$ cat config.mk
export PLATFORM = ihp-sg13g2
export DESIGN_NAME = vga_timing
export DESIGN_NICKNAME = d
export VERILOG_FILES = /design/src/rtl/vga_timing.sv
export SDC_FILE = /design/constraint.sdc
export NUM_CORES = 1
export LEC_CHECK = 0
export ABC_AREA = 1
export BUFFER_PORTS_ARGS = -buffer_cell sg13g2_buf_2
export CELL_PAD_IN_SITES_DETAIL_PLACEMENT = 0
export CELL_PAD_IN_SITES_GLOBAL_PLACEMENT = 1
export CORE_UTILIZATION = 40
export DETAILED_ROUTE_END_ITERATION = 8
export GPL_TIMING_DRIVEN = 0
export HOLD_SLACK_MARGIN = 0.15
export PLACE_DENSITY = 0.86
export SYNTH_ARGS = -nofsm -noshare
export SYNTH_HDL_FRONTEND = slang
export SYNTH_SLANG_ARGS = --single-unit
export TNS_END_PERCENT = 5
$ cat constraint.sdc
create_clock -name clk -period 3.4 [get_ports clk]
set_clock_uncertainty 0.2 [all_clocks]
set_input_delay 0.34 -clock clk [delete_from_list [all_inputs] [get_ports clk]]
set_output_delay 0.34 -clock clk [all_outputs]
set_load 0.02 [all_outputs]
$ cat src/rtl/vga_timing.sv
// Raster timing generator: pixel strobe, h/v counters, blanking, syncs,
// line/frame start pulses and a free-running frame counter.
module vga_timing #(
  parameter int CLK_DIV   = 2,
  parameter int H_VISIBLE = 640,
  parameter int H_FRONT   = 16,
  parameter int H_SYNC    = 96,
  parameter int H_BACK    = 48,
  parameter int V_VISIBLE = 480,
  parameter int V_FRONT   = 10,
  parameter int V_SYNC    = 2,
  parameter int V_BACK    = 33,
  parameter bit SYNC_POL  = 1'b0
) (
  input  logic        clk,
  input  logic        reset,
  output logic        pixEn,
  output logic [9:0]  hCount,
  output logic [9:0]  vCount,
  output logic        bright,
  output logic        hSync,
  output logic        vSync,
  output logic        lineStart,
  output logic        frameStart,
  output logic [15:0] frameCount
);

  localparam int H_TOTAL = H_VISIBLE + H_FRONT + H_SYNC + H_BACK;
  localparam int V_TOTAL = V_VISIBLE + V_FRONT + V_SYNC + V_BACK;
  localparam int DIV_W   = (CLK_DIV > 1) ? $clog2(CLK_DIV) : 1;

  localparam logic [DIV_W-1:0] DIV_LAST = DIV_W'(CLK_DIV - 1);
  localparam logic [9:0] H_LAST = 10'(H_TOTAL - 1);
  localparam logic [9:0] V_LAST = 10'(V_TOTAL - 1);
  localparam logic [9:0] H_VIS  = 10'(H_VISIBLE);
  localparam logic [9:0] V_VIS  = 10'(V_VISIBLE);
  localparam logic [9:0] HS_BEG = 10'(H_VISIBLE + H_FRONT);
  localparam logic [9:0] HS_END = 10'(H_VISIBLE + H_FRONT + H_SYNC);
  localparam logic [9:0] VS_BEG = 10'(V_VISIBLE + V_FRONT);
  localparam logic [9:0] VS_END = 10'(V_VISIBLE + V_FRONT + V_SYNC);

  logic [DIV_W-1:0] divCnt;
  logic             tick, h_wrap, v_wrap;
  logic [9:0]       h_nxt, v_nxt;

  // Next counter values; status outputs are derived from these so they
  // land in the same register stage as the counters themselves.
  always_comb begin
    tick   = (divCnt == DIV_LAST);
    h_wrap = tick && (hCount == H_LAST);
    v_wrap = h_wrap && (vCount == V_LAST);
    h_nxt  = hCount;
    v_nxt  = vCount;
    if (tick)   h_nxt = h_wrap ? 10'd0 : hCount + 10'd1;
    if (h_wrap) v_nxt = v_wrap ? 10'd0 : vCount + 10'd1;
  end

  always_ff @(posedge clk) begin
    if (reset) begin
      divCnt     <= '0;
      pixEn      <= 1'b0;
      hCount     <= '0;
      vCount     <= '0;
      bright     <= 1'b0;
      hSync      <= ~SYNC_POL;
      vSync      <= ~SYNC_POL;
      lineStart  <= 1'b0;
      frameStart <= 1'b0;
      frameCount <= '0;
    end else begin
      divCnt     <= tick ? '0 : divCnt + 1'b1;
      pixEn      <= tick;
      hCount     <= h_nxt;
      vCount     <= v_nxt;
      bright     <= (h_nxt < H_VIS) && (v_nxt < V_VIS);
      hSync      <= ((h_nxt >= HS_BEG) && (h_nxt < HS_END)) ? SYNC_POL : ~SYNC_POL;
      vSync      <= ((v_nxt >= VS_BEG) && (v_nxt < VS_END)) ? SYNC_POL : ~SYNC_POL;
      lineStart  <= h_wrap;
      frameStart <= v_wrap;
      if (v_wrap) frameCount <= frameCount + 16'd1;
    end
  end

endmodule

## After elaboration in Yosys (flattened, before gate mapping)

Index checks and enable logic that the tools add are counted.

| operators by class | value |
|---|---|
| $add $sub $neg | 4 |
| magnitude comparators | 6 |
| equality and inequality tests | 2 |
| multiplexer cells | 6 |
| reduce and logical (&&, ||, !) cells | 6 |

Operators by type and width:

| cell | count |
|---|---|
| two-way mux 10 bit | 4 |
| adder 10 x 1 -> 10 bit, second input constant | 2 |
| == test 10 bit, second input constant | 2 |
| < comparator 10 bit, second input constant | 2 |
| < comparator 10 x 9 -> 1 bit, second input constant | 2 |
| adder 16 x 1 -> 16 bit, second input constant | 1 |
| >= comparator 10 bit, second input constant | 1 |
| >= comparator 10 x 9 -> 1 bit, second input constant | 1 |
| logical AND 1 bit | 5 |
| two-way mux 1 bit | 2 |
| OR reduction 2 bit | 1 |
| adder 1 bit, second input constant | 1 |

| storage, ports and cells | value |
|---|---|
| register bits | 43 |
| input port bits | 2 |
| output and inout bits | 42 |
| word-level logic and storage cells | 34 |

## Logic depth before layout (Yosys ltp)

Gate-level depths: netlist of the first run.

| depth | value |
|---|---|
| depth in word-level cells | 8 |
| gate-level depth with buffers | 13 |

## Least setup slack after synthesis of the first run

Ideal clock, no wire load.

| path | value |
|---|---|
| kind | register to register |
| from | reg hCount[0] |
| to | reg frameCount[13] |
| setup time | 0.120 ns |
| arrival | 1.308 ns |
| data required time | 3.080 ns |
| setup slack | 1.772 ns |
| stages on the path, launching flop included | 13 |
| period minus slack after synthesis | 1.628 ns |
| cell sequence | dfrbpq_1 > nand2_2 > nor2b_2 > nand3_1 > nor2_2 > nand2_2 > nor2b_2 > nand2_2 > nor3_2 > nand3_1 > nand2_1 > nand2_1 > nor2_1 |

| between the ends | value |
|---|---|
| word-level cells in the longest chain between the ends | 3 |

RTL lines:

| what | RTL line | RTL |
|---|---|---|
| start, declared | 18 | `output logic [9:0] hCount,` |
| start signal, assigned | 73 | `hCount <= h_nxt;` |
| == test 10 bit | 50 | `h_wrap = tick && (hCount == H_LAST);` |
| logical AND 1 bit | 50 |  |
| logical AND 1 bit | 51 | `v_wrap = h_wrap && (vCount == V_LAST);` |
| end signal, assigned | 80 | `if (v_wrap) frameCount <= frameCount + 16'd1;` |
| end, declared | 25 | `output logic [15:0] frameCount` |

No other way between the ends.
A chain may end at the register's enable or synchronous reset.

## Final worst setup path of the first run

Same ends and word-level chain as after synthesis.

==> results of run 1 <==
[final cells by class]
| cell class | count | share of cell area (%) |
|---|---|---|
| plain buffers | 4 | 0.717 |
| clock buffers | 9 | 2.58 |
| multi-input cells | 173 | 29.8 |
| flip-flops and latches | 43 | 41.6 |
| tie cells | 43 | 6.17 |
| repair buffers | 64 | 13.9 |
| clock inverters | 5 | 0.538 |
| inverters | 43 | 4.66 |
[cell usage after synthesis (4+ instances only)]
library cell / number
xnor2_1: 5
dfrbpq_1: 43
nand2_1: 32
inv_1: 42
a21oi_1: 4
nand3_1: 13
nor2_1: 54
nor3_1: 36
nor2b_1: 4
[registers in the layout, indices dropped and copies added, names as in the netlist]
register	flops
divCnt	1
hCount	10
bright	1
frameStart	1
vCount	10
hSync	1
pixEn	1
frameCount	16
lineStart	1
vSync	1
[tightest hold or removal path, stage by stage, from the launching register on]
cell and delay (ps):
dfrbpq_1 190, o21ai_1 100, nor2_1 30
[report_power, final]
| group | total [uW] | internal [uW] | switching [uW] |
|---|---|---|---|
| Clock | 223 | 102 | 121 |
| Combinational | 24.2 | 8.48 | 15.7 |
| Sequential | 684 | 682 | 1.75 |
[final timing paths]
check        slack [ps]        endpoint      start  depth (start not counted)
max                1480  frameCount[13]  hCount[0]                         12
min                 150       vCount[8]  vCount[8]                          2
max reg2reg        1480  frameCount[13]  hCount[0]                         12
min reg2reg         150       vCount[8]  vCount[8]                          2
[kinds of logic (layout without fill, tap and decap cells)]
| logic type | Yosys count | in the layout | share of synthesized area [%] |
|---|---|---|---|
| xor+xnor | 5 | 5 | 1.86 |
| buf+inv | 47 | 125 | 6.99 |
| other cells | 1 | 43 | 0.186 |
| compound gates | 8 | 8 | 1.96 |
| simple gates | 160 | 160 | 34.9 |
| flops | 43 | 43 | 54.1 |
[metal layers]
metal | GRT usage, % | wire [um] | share of wire [%] | vias to the layer above
Metal3 | 9.70 | 3210 | 44 | 15
Metal1 | - | - | - | 1062
Metal4 | 0 | 60 | 0.83 | 0
Metal5 | 0 | 0 | 0 | -
Metal2 | 14.8 | 3970 | 55 | 837
[stage by stage]
step	worst slack, ps	total power (uW)	std cells	area [um2]	hold slack (ps)
6_report	1480	931	384	5060	149
2_1_floorplan	1770	706	306	4200	83.1
5_1_grt	1240	966	384	5060	178
3_3_place_gp	1540	712	348	4580	91.9
4_1_cts	1490	937	384	5060	150
3_5_place_dp	1490	713	352	4610	98.5
==> run_results.csv, run 1 <==
group,metric,value,unit
drt,route.detailed.drc,0,
synthesis,synth.area.top_cells,"dfrbpq_1, nor2_1, nor3_1",
pwr,p_per_area,184,nW/um2
sta,max_freq,522,MHz
global_routing,antenna_found_initial,0,
layout,mostFrequentLayoutCells,"nor2_1, inv_1, dfrbpq_1, tiehi, buf_2",
floorplan,die-height,134,um
floorplan,io_pins,44,
layout,regArea,2110,um2
sta,fin_tns_setup,0,ps
worst_setup_path,cpMaxStageDelayCell,"nand3_1",
sta,setup_violations,0,
worst_setup_path,worstPathRequired,3310,ps
global_routing,grt_pass1_wl,11900,um
drt,via_per_inst,4.98,
cts,cts.clk_slew.worst_paths,50,ps
drt,dr_total_vias,1914,
sta,finalHoldViolations,0,
floorplan,std_cell_rows,25,
floorplan,die_w,134,um
pwr,p_leak,0.278,uW
worst_setup_path,cp-start-kind,"flip-flop",
synthesis,synth.distinct_cells,25,
synthesis,yosysWarnings,1,
synthesis,synth.avg_cell_area,14.7,um2
synthesis,netlist_area,3890,um2
sta,period_share,56.4,%
layout,antennaDiodeCount,0,
drt,first_pass_iters,4,
drt,drt_iter0_drc,71,
sta,maxSlewHeadroom,89.8,%
cts,cts_root_buf,"buf_4",
synthesis,ys_seq_area_share,54.1,%
cts,insertion_delay,230,ps
cts,hold_buffers,18,
layout,num-fill-cells,564,
drt,drt-wirelength-per-cell,18.9,um
floorplan,tap_cells,0,
floorplan,core,9250,um2
drt,antenna_left,0,
global_routing,grt_pass1_vias,2010,
cts,cts_setup_buffers,0,
worst_setup_path,endpoint_kind,"flip-flop",
layout,multiInputGateArea,1510,um2
outcome,status,"finished, final reports clean",
sta,drv_fanout,0,
sta,tightest_slew,255,ps
global_routing,grt_overflow_total,0,
layout,synthToLayoutAreaGrowth,30.0,%
cts,clk_path_buf_depth,2,
synthesis,synthCells,264,
global_routing,grt_max_degree,9,
worst_setup_path,critPathTopFamily,"simple AND/OR/NAND/NOR gates",
worst_setup_path,cp_max_fo,5,
layout,final_common_cell,"nor2_1",
job,cap_violations,0,
cts,cts_inserted_buffers,9,
layout,nets,383,
cts,cts_sinks,43,
cts,cts_resized,0,
worst_setup_path,max_stage_delay,240,ps
placement,io_buffers,42,
worst_setup_path,crit_top_cell,"nand2_2",
synthesis,synth-seq-cells,43,
global_routing,track_usage,5.98,%
synthesis,ys.flop_type,"dfrbpq_1",
floorplan,start_util,42.1,%
cts,htree_levels,3,
worst_setup_path,arrival,1830,ps
cts,cts_tree,"built",
sta,timing.final.crit_period,1920,ps
worst_setup_path,cp_num_buf_inv,0,
worst_setup_path,cp_cell_sequence,"nand2_2 > nor2b_2 > nand3_1 > nor2_2 > nand2_2 > nor2b_2 > nand2_2 > nor3_2 > nand3_1 > nand2_1 > nand2_1 > nor2_1",
placement,gp_congestion,0.489,
synthesis,synth_top_area_share,54.1,%
floorplan,die_area,17900,um2
layout,drive_above_1_share,16.1,%
placement,hpwl,5550,um
pwr,ir_drop,0.00171,V
sta,drv_slew,0,
worst_setup_path,critPathKind,"flip-flop to flip-flop",
synthesis,synth_top_area_cell,"dfrbpq_1",
layout,final_util,54.7,%
drt,wl,7240,um
sta,rsz0062_at_grt,"no",
worst_hold_path,hold_path.class,"flip-flop to flip-flop",
Note: power is estimated with default switching activity, not from simulation.
==> run 2: changes to the inputs <==
==> constraint.sdc (replaced) <==
create_clock -name clk -period 1.8 [get_ports clk]
set_clock_uncertainty 0.2 [all_clocks]
set_input_delay 0.18 -clock clk [delete_from_list [all_inputs] [get_ports clk]]
set_output_delay 0.18 -clock clk [all_outputs]
set_load 0.02 [all_outputs]
==> run_results.csv, run 2 (synthesis gave the netlist of run 1 again) <==
group,metric,value,unit
sta,period_share,96.7,%
drt,wl,7640,um
layout,largest_reg_flops,16,
worst_setup_path,worstPathRequired,1700,ps
cts,clk_path_buf_depth,2,
drt,via_per_inst,4.92,
global_routing,antenna_found_initial,0,
floorplan,io_pins,44,
drt,first_pass_iters,4,
worst_setup_path,crit_top_cell,"nand3_1",
worst_setup_path,cpMaxStageDelayCell,"dfrbpq_1",
drt,dr_total_vias,2013,
sta,tightest_slew,235,ps
global_routing,grt_pass1_vias,2032,
global_routing,grt_max_degree,9,
worst_hold_path,holdPathStages,2,
layout,nets,408,
cts,cts.clk_slew.worst_paths,50,ps
worst_hold_path,hold_path.class,"flip-flop to flip-flop",
cts,cts_root_buf,"buf_4",
worst_setup_path,endpoint_kind,"flip-flop",
pwr,p_per_area,332,nW/um2
pwr,p_leak,0.265,uW
sta,fin_tns_setup,0,ps
drt,drt_iter0_drc,106,
placement,dp_slack,-109,ps
layout,synthToLayoutAreaGrowth,35.9,%
floorplan,std_cell_rows,25,
outcome,status,"finished, final reports clean",
sta,layout_setup_ws,58.6,ps
floorplan,die_area,17900,um2
floorplan,die_w,134,um
layout,antennaDiodeCount,0,
placement,io_buffers,42,
floorplan,start_util,42.1,%
floorplan,tap_cells,0,
layout,final_common_cell,"nor2_1",
sta,drv_slew,0,
sta,setup_violations,0,
worst_setup_path,rr_worst_depth,10,
worst_setup_path,critPathKind,"flip-flop to flip-flop",
worst_setup_path,cp_max_fo,4,
floorplan,core,9250,um2
drt,route.detailed.drc,0,
drt,antenna_left,0,
layout,reg_top3,"frameCount (16), hCount (10), vCount (10)",
cts,htree_levels,3,
worst_setup_path,max_stage_delay,210,ps
sta,rsz0062_at_grt,"yes",
sta,timing.final.crit_period,1740,ps
global_routing,track_usage,6.02,%
worst_setup_path,cp_num_buf_inv,1,
sta,maxSlewHeadroom,90.6,%
drt,drt-wirelength-per-cell,18.7,um
placement,gp_congestion,0.489,
sta,drv_fanout,0,
layout,drive_above_1_share,17.4,%
global_routing,grt_pass1_wl,12000,um
sta,finalHoldViolations,0,
worst_setup_path,cp-start-kind,"flip-flop",
cts,cts_sinks,43,
cts,insertion_delay,230,ps
cts,cts_inserted_buffers,9,
layout,regMostFlops,"frameCount",
worst_setup_path,cp_num_cells,10,
worst_setup_path,cp_cell_sequence,"nor2b_2 > nand3_1 > buf_2 > nor3_2 > nand4_1 > nor2_2 > nand2_2 > nand2b_1 > nand3_1 > nor2_1",
job,cap_violations,0,
sta,max_freq,574,MHz
cts,cts_tree,"built",
layout,mostFrequentLayoutCells,"nor2_1, inv_1, tiehi, buf_2, dfrbpq_1",
pwr,ir_drop,0.00276,V
placement,hpwl,5550,um
worst_setup_path,arrival,1640,ps
global_routing,grt_overflow_total,0,
worst_setup_path,critPathTopFamily,"simple AND/OR/NAND/NOR gates",
floorplan,die-height,134,um
## run 2: changes by cell type in the layout (fill, tap and decap cells not counted)
cell	change
buf_1	+23
nor3_1	-4
nor3_2	+4
dfrbpq_1	-2
dfrbpq_2	+2
buf_2	+1
dlygate4sd3_1	+1
nand2_1	-1
nand2_2	+1
nor2_1	-1
nor2_2	+1
## run 2: final timing paths
path / startpoint / to / slack (ps)
min: frameCount[1] / frameCount[1] / 150
min reg2reg: frameCount[1] / frameCount[1] / 150
max: hCount[1] / vCount[9] / 60
max reg2reg: hCount[1] / vCount[9] / 60
## run 2: metrics by stage
stage          area, um2  power [uW]  util, %  std cells  hold WS, ps
2_1_floorplan       4200        1330        -        306         83.1
4_1_cts             5110        1770     55.2        388          153
3_3_place_gp        4580        1340     49.5        348         91.9
5_1_grt             5290        1820     57.2        409          178
6_report            5290        1760     57.2        409          150
3_5_place_dp        4610        1350     49.8        352         98.5
## run 2: per-layer routing
layer   wire [um]  track usage, %  up-vias
Metal1          -               -     1113
Metal2       4090            14.9      870
Metal3       3330            9.72       30
Metal4        220               0        0
Metal5          0               0        -
## run 2: repair_timing
item | in CTS | in global routing
hold buffers | 19 | 0
setup buffers | 3 | 21
gates resized for setup | 2 | 6
hold endpoints to repair | 27 | 0
pin swaps | 0 | 13
endpoints found under the setup margin | 12 | 17
## run 2: worst reg2reg max path: cells and delay by family (launching register included)
family,cells,stage delay (ps)
and+or+nand+nor,9,1060
DFF,1,210
buffers and inverters,1,150
## run 2: where the power goes
part | internal (uW) | switching [uW]
registers | 1290 | 3.42
clock network | 192 | 224
logic | 16.9 | 29.9
total | 1500 | 258
## run 2: layout make-up
| type | instances | area [um2] |
|---|---|---|
| Tie cell | 43 | 312 |
| Fill cell | 556 | 3960 |
| Timing Repair Buffer | 89 | 896 |
| Multi-Input combinational cell | 173 | 1540 |
| Clock buffer | 9 | 131 |
| Buffer | 4 | 36.3 |
| Inverter | 43 | 236 |
| Sequential cell | 43 | 2110 |
| Clock inverter | 5 | 27.2 |
==> run 3: changes to the inputs <==
--- a/config.mk
+++ b/config.mk
@@ -5,7 +5,6 @@
 export SDC_FILE = /design/constraint.sdc
 export NUM_CORES = 1
 export LEC_CHECK = 0
-export ABC_AREA = 1
 export BUFFER_PORTS_ARGS = -buffer_cell sg13g2_buf_2
 export CELL_PAD_IN_SITES_DETAIL_PLACEMENT = 0
 export CELL_PAD_IN_SITES_GLOBAL_PLACEMENT = 1
@@ -13,7 +12,7 @@
 export DETAILED_ROUTE_END_ITERATION = 8
 export GPL_TIMING_DRIVEN = 0
 export HOLD_SLACK_MARGIN = 0.15
-export PLACE_DENSITY = 0.86
+export PLACE_DENSITY = 0.84
 export SYNTH_ARGS = -nofsm -noshare
 export SYNTH_HDL_FRONTEND = slang
 export SYNTH_SLANG_ARGS = --single-unit
==> run_results.csv, run 3 <==
group,metric,value,unit
worst_hold_path,holdCritStartpoint,"divCnt",
drt,drt-wirelength-per-cell,21.3,um
pwr,switchingPower,248,uW
sta,drv_fanout,0,
pwr,power_frac_comb,2.4,%
drt,via_per_inst,5.13,
pwr,swShare,14.2,%
drt,wl,6980,um
worst_setup_path,crit_top_cell,"and4_1",
synthesis,synth.top_cells.by_count,"dfrbpq_1, nor2_1, xor2_1",
cts,insertion_delay,230,ps
placement,dp_slack,-45.4,ps
layout,synthToLayoutAreaGrowth,27.7,%
synthesis,yosysWarnings,1,
global_routing,antenna_found_initial,0,
sta,max_freq,594,MHz
pwr,p_leak,0.286,uW
pwr,p_per_area,358,nW/um2
global_routing,track_usage,5.67,%
synthesis,synth_top_area_share,55.2,%
sta,timing.final.crit_period,1680,ps
floorplan,die_w,133,um
job,cap_violations,0,
synthesis,synth.avg_cell_area,18.3,um2
worst_setup_path,critPathLaunch,"vCount[1]",
drt,antenna_left,0,
synthesis,ys_seq_area_share,55.2,%
sta,finalHoldViolations,0,
cts,cts_tree,"built",
pwr,p_int,1500,uW
floorplan,die-height,133,um
synthesis,synthCells,209,
placement,io_buffers,42,
drt,dr_total_vias,1676,
global_routing,grt_overflow_total,0,
pwr,seqPwrFrac,74.2,%
sta,period_share,93.6,%
synthesis,ys.flop_type,"dfrbpq_1",
sta,rsz0062_at_grt,"yes",
sta,layout_setup_ws,116,ps
layout,reg_top3,"frameCount (16), hCount (10), vCount (10)",
layout,final_common_cell,"buf_2",
floorplan,start_util,41.6,%
global_routing,grt_max_degree,9,
worst_setup_path,arrival,1590,ps
layout,nets,326,
worst_setup_path,max_stage_delay,220,ps
global_routing,grt_pass1_wl,10900,um
synthesis,netlist_area,3820,um2
synthesis,synth.distinct_cells,26,
synthesis,synth_most_common_cell,"dfrbpq_1",
synthesis,synth.area.top_cells,"dfrbpq_1, nor2_1, xor2_1",
cts,cts.clk_slew.worst_paths,50,ps
floorplan,std_cell_rows,25,
worst_setup_path,cp-start-kind,"flip-flop",
drt,drt_iter0_drc,105,
pwr,p_clk_share,23.3,%
worst_setup_path,critPathKind,"flip-flop to flip-flop",
synthesis,synth_top_area_cell,"dfrbpq_1",
layout,largest_reg_flops,16,
cts,clk_path_buf_depth,2,
drt,route.detailed.drc,0,
worst_setup_path,cp_cell_sequence,"nor4_2 > and4_1 > and4_1 > buf_8 > buf_2 > nand4_1 > xor2_1 > nor2_1",
sta,drv_slew,0,
drt,first_pass_iters,4,
synthesis,synth-seq-cells,43,
layout,mostFrequentLayoutCells,"buf_2, tiehi, nor2_1, dfrbpq_1, xor2_1",
cts,cts_sinks,43,
worst_setup_path,cpMaxStageDelayCell,"dfrbpq_2",
worst_setup_path,cp_max_fo,8,
worst_setup_path,timing.rr.start,"vCount[1]",
outcome,status,"finished, final reports clean",
floorplan,io_pins,44,
sta,maxSlewHeadroom,90.3,%
layout,drive_above_1_share,20.2,%
layout,regMostFlops,"frameCount",
cts,cts_root_buf,"buf_4",
cts,htree_levels,3,
pwr,ir_drop,0.00289,V
worst_hold_path,hold_path.class,"flip-flop to flip-flop",
sta,tightest_slew,242,ps
floorplan,die_area,17600,um2
floorplan,tap_cells,0,
layout,final_util,53.2,%
placement,place_area,4550,um2
floorplan,core,9160,um2
layout,design_area,4870,um2
sta,setup_violations,0,
cts,cts_inserted_buffers,9,
sta,fin_tns_setup,0,ps
layout,antennaDiodeCount,0,
worst_setup_path,worstPathRequired,1710,ps
worst_setup_path,endpoint_kind,"flip-flop",
global_routing,grt_pass1_vias,1726,
placement,hpwl,5410,um
placement,gp_congestion,0.474,
==> run 3: changes by cell type after synthesis, sizes merged, moves of 3 or more <==
cell / change
inv: -38
nor3: -25
nand2: -23
xor2: +20
nor2: -14
xnor2: +9
nand4: +7
and4: +4
buf: +4
and3: +3
nand2b: -3
==> run 3: power by group through the flow <==
stage                     sequential, uW  clock [uW]  combinational (uW)
after floorplan                     1310           0                20.9
after global routing                1290         462                48.1
after detailed placement            1310           0                36.6
after global placement              1310           0                33.2
after CTS                           1290         425                39.8
final                               1300         407                42.3
==> run 3: cell families after synthesis <==
group / share of synthesized area (%)
AND/OR/NAND/NOR: 27.0
buffers and inverters: 2.85
other: 0.190
flip-flops: 55.2
XOR/XNOR: 12.9
AO/OA/AOI/OAI: 1.81
==> run 3: timing repair <==
| item | CTS | global route |
|---|---|---|
| hold buffers | 5 | 1 |
| setup buffers | 5 | 2 |
| resized for setup | 1 | 6 |
| endpoints found under the setup margin | 6 | 10 |
| pin swaps | 2 | 2 |
| hold endpoints to repair | 13 | 1 |
| gates cloned | 0 | 0 |
==> run 3: layout make-up <==
cell class | instances | area (um2)
buffer | 8 | 81.6
clock buffer | 9 | 131
clock inverter | 5 | 27.2
fill | 541 | 4290
inverter | 5 | 27.2
multi-input combinational | 152 | 1600
sequential | 43 | 2110
tie | 43 | 312
timing repair buffer | 62 | 586
==> run 3: worst paths after layout <==
path / cells after the start / slack, ps / to
max: 8 / 120 / frameCount[11]
min: 2 / 150 / hCount[0]
max reg2reg: 8 / 120 / frameCount[11]
min reg2reg: 2 / 150 / hCount[0]
==> run 3: critical path: cells and delay by family (launching register included) <==
kind	cells	cell delay (ps)
AND/OR/NAND/NOR	5	810
flip-flops	1	220
XOR/XNOR	1	130
buffers and inverters	2	210
==> run 3: layer usage <==
layer   GRT usage (%)  share of wire [%]  wire, um  vias up
Metal1              -                  -         -      930
Metal2           14.5                 56      3910      732
Metal3           8.84                 43      3020       14
Metal4              0               0.60        42        0
Metal5              0                  0         0        -
==> run 3: stage by stage <==
| step | total power, uW | hold slack [ps] | instances |
|---|---|---|---|
| 2_1_floorplan | 1330 | 91.1 | 251 |
| 3_3_place_gp | 1340 | 121 | 293 |
| 3_5_place_dp | 1350 | 96.3 | 300 |
| 4_1_cts | 1760 | 152 | 324 |
| 5_1_grt | 1800 | 173 | 327 |
| 6_report | 1740 | 149 | 327 |
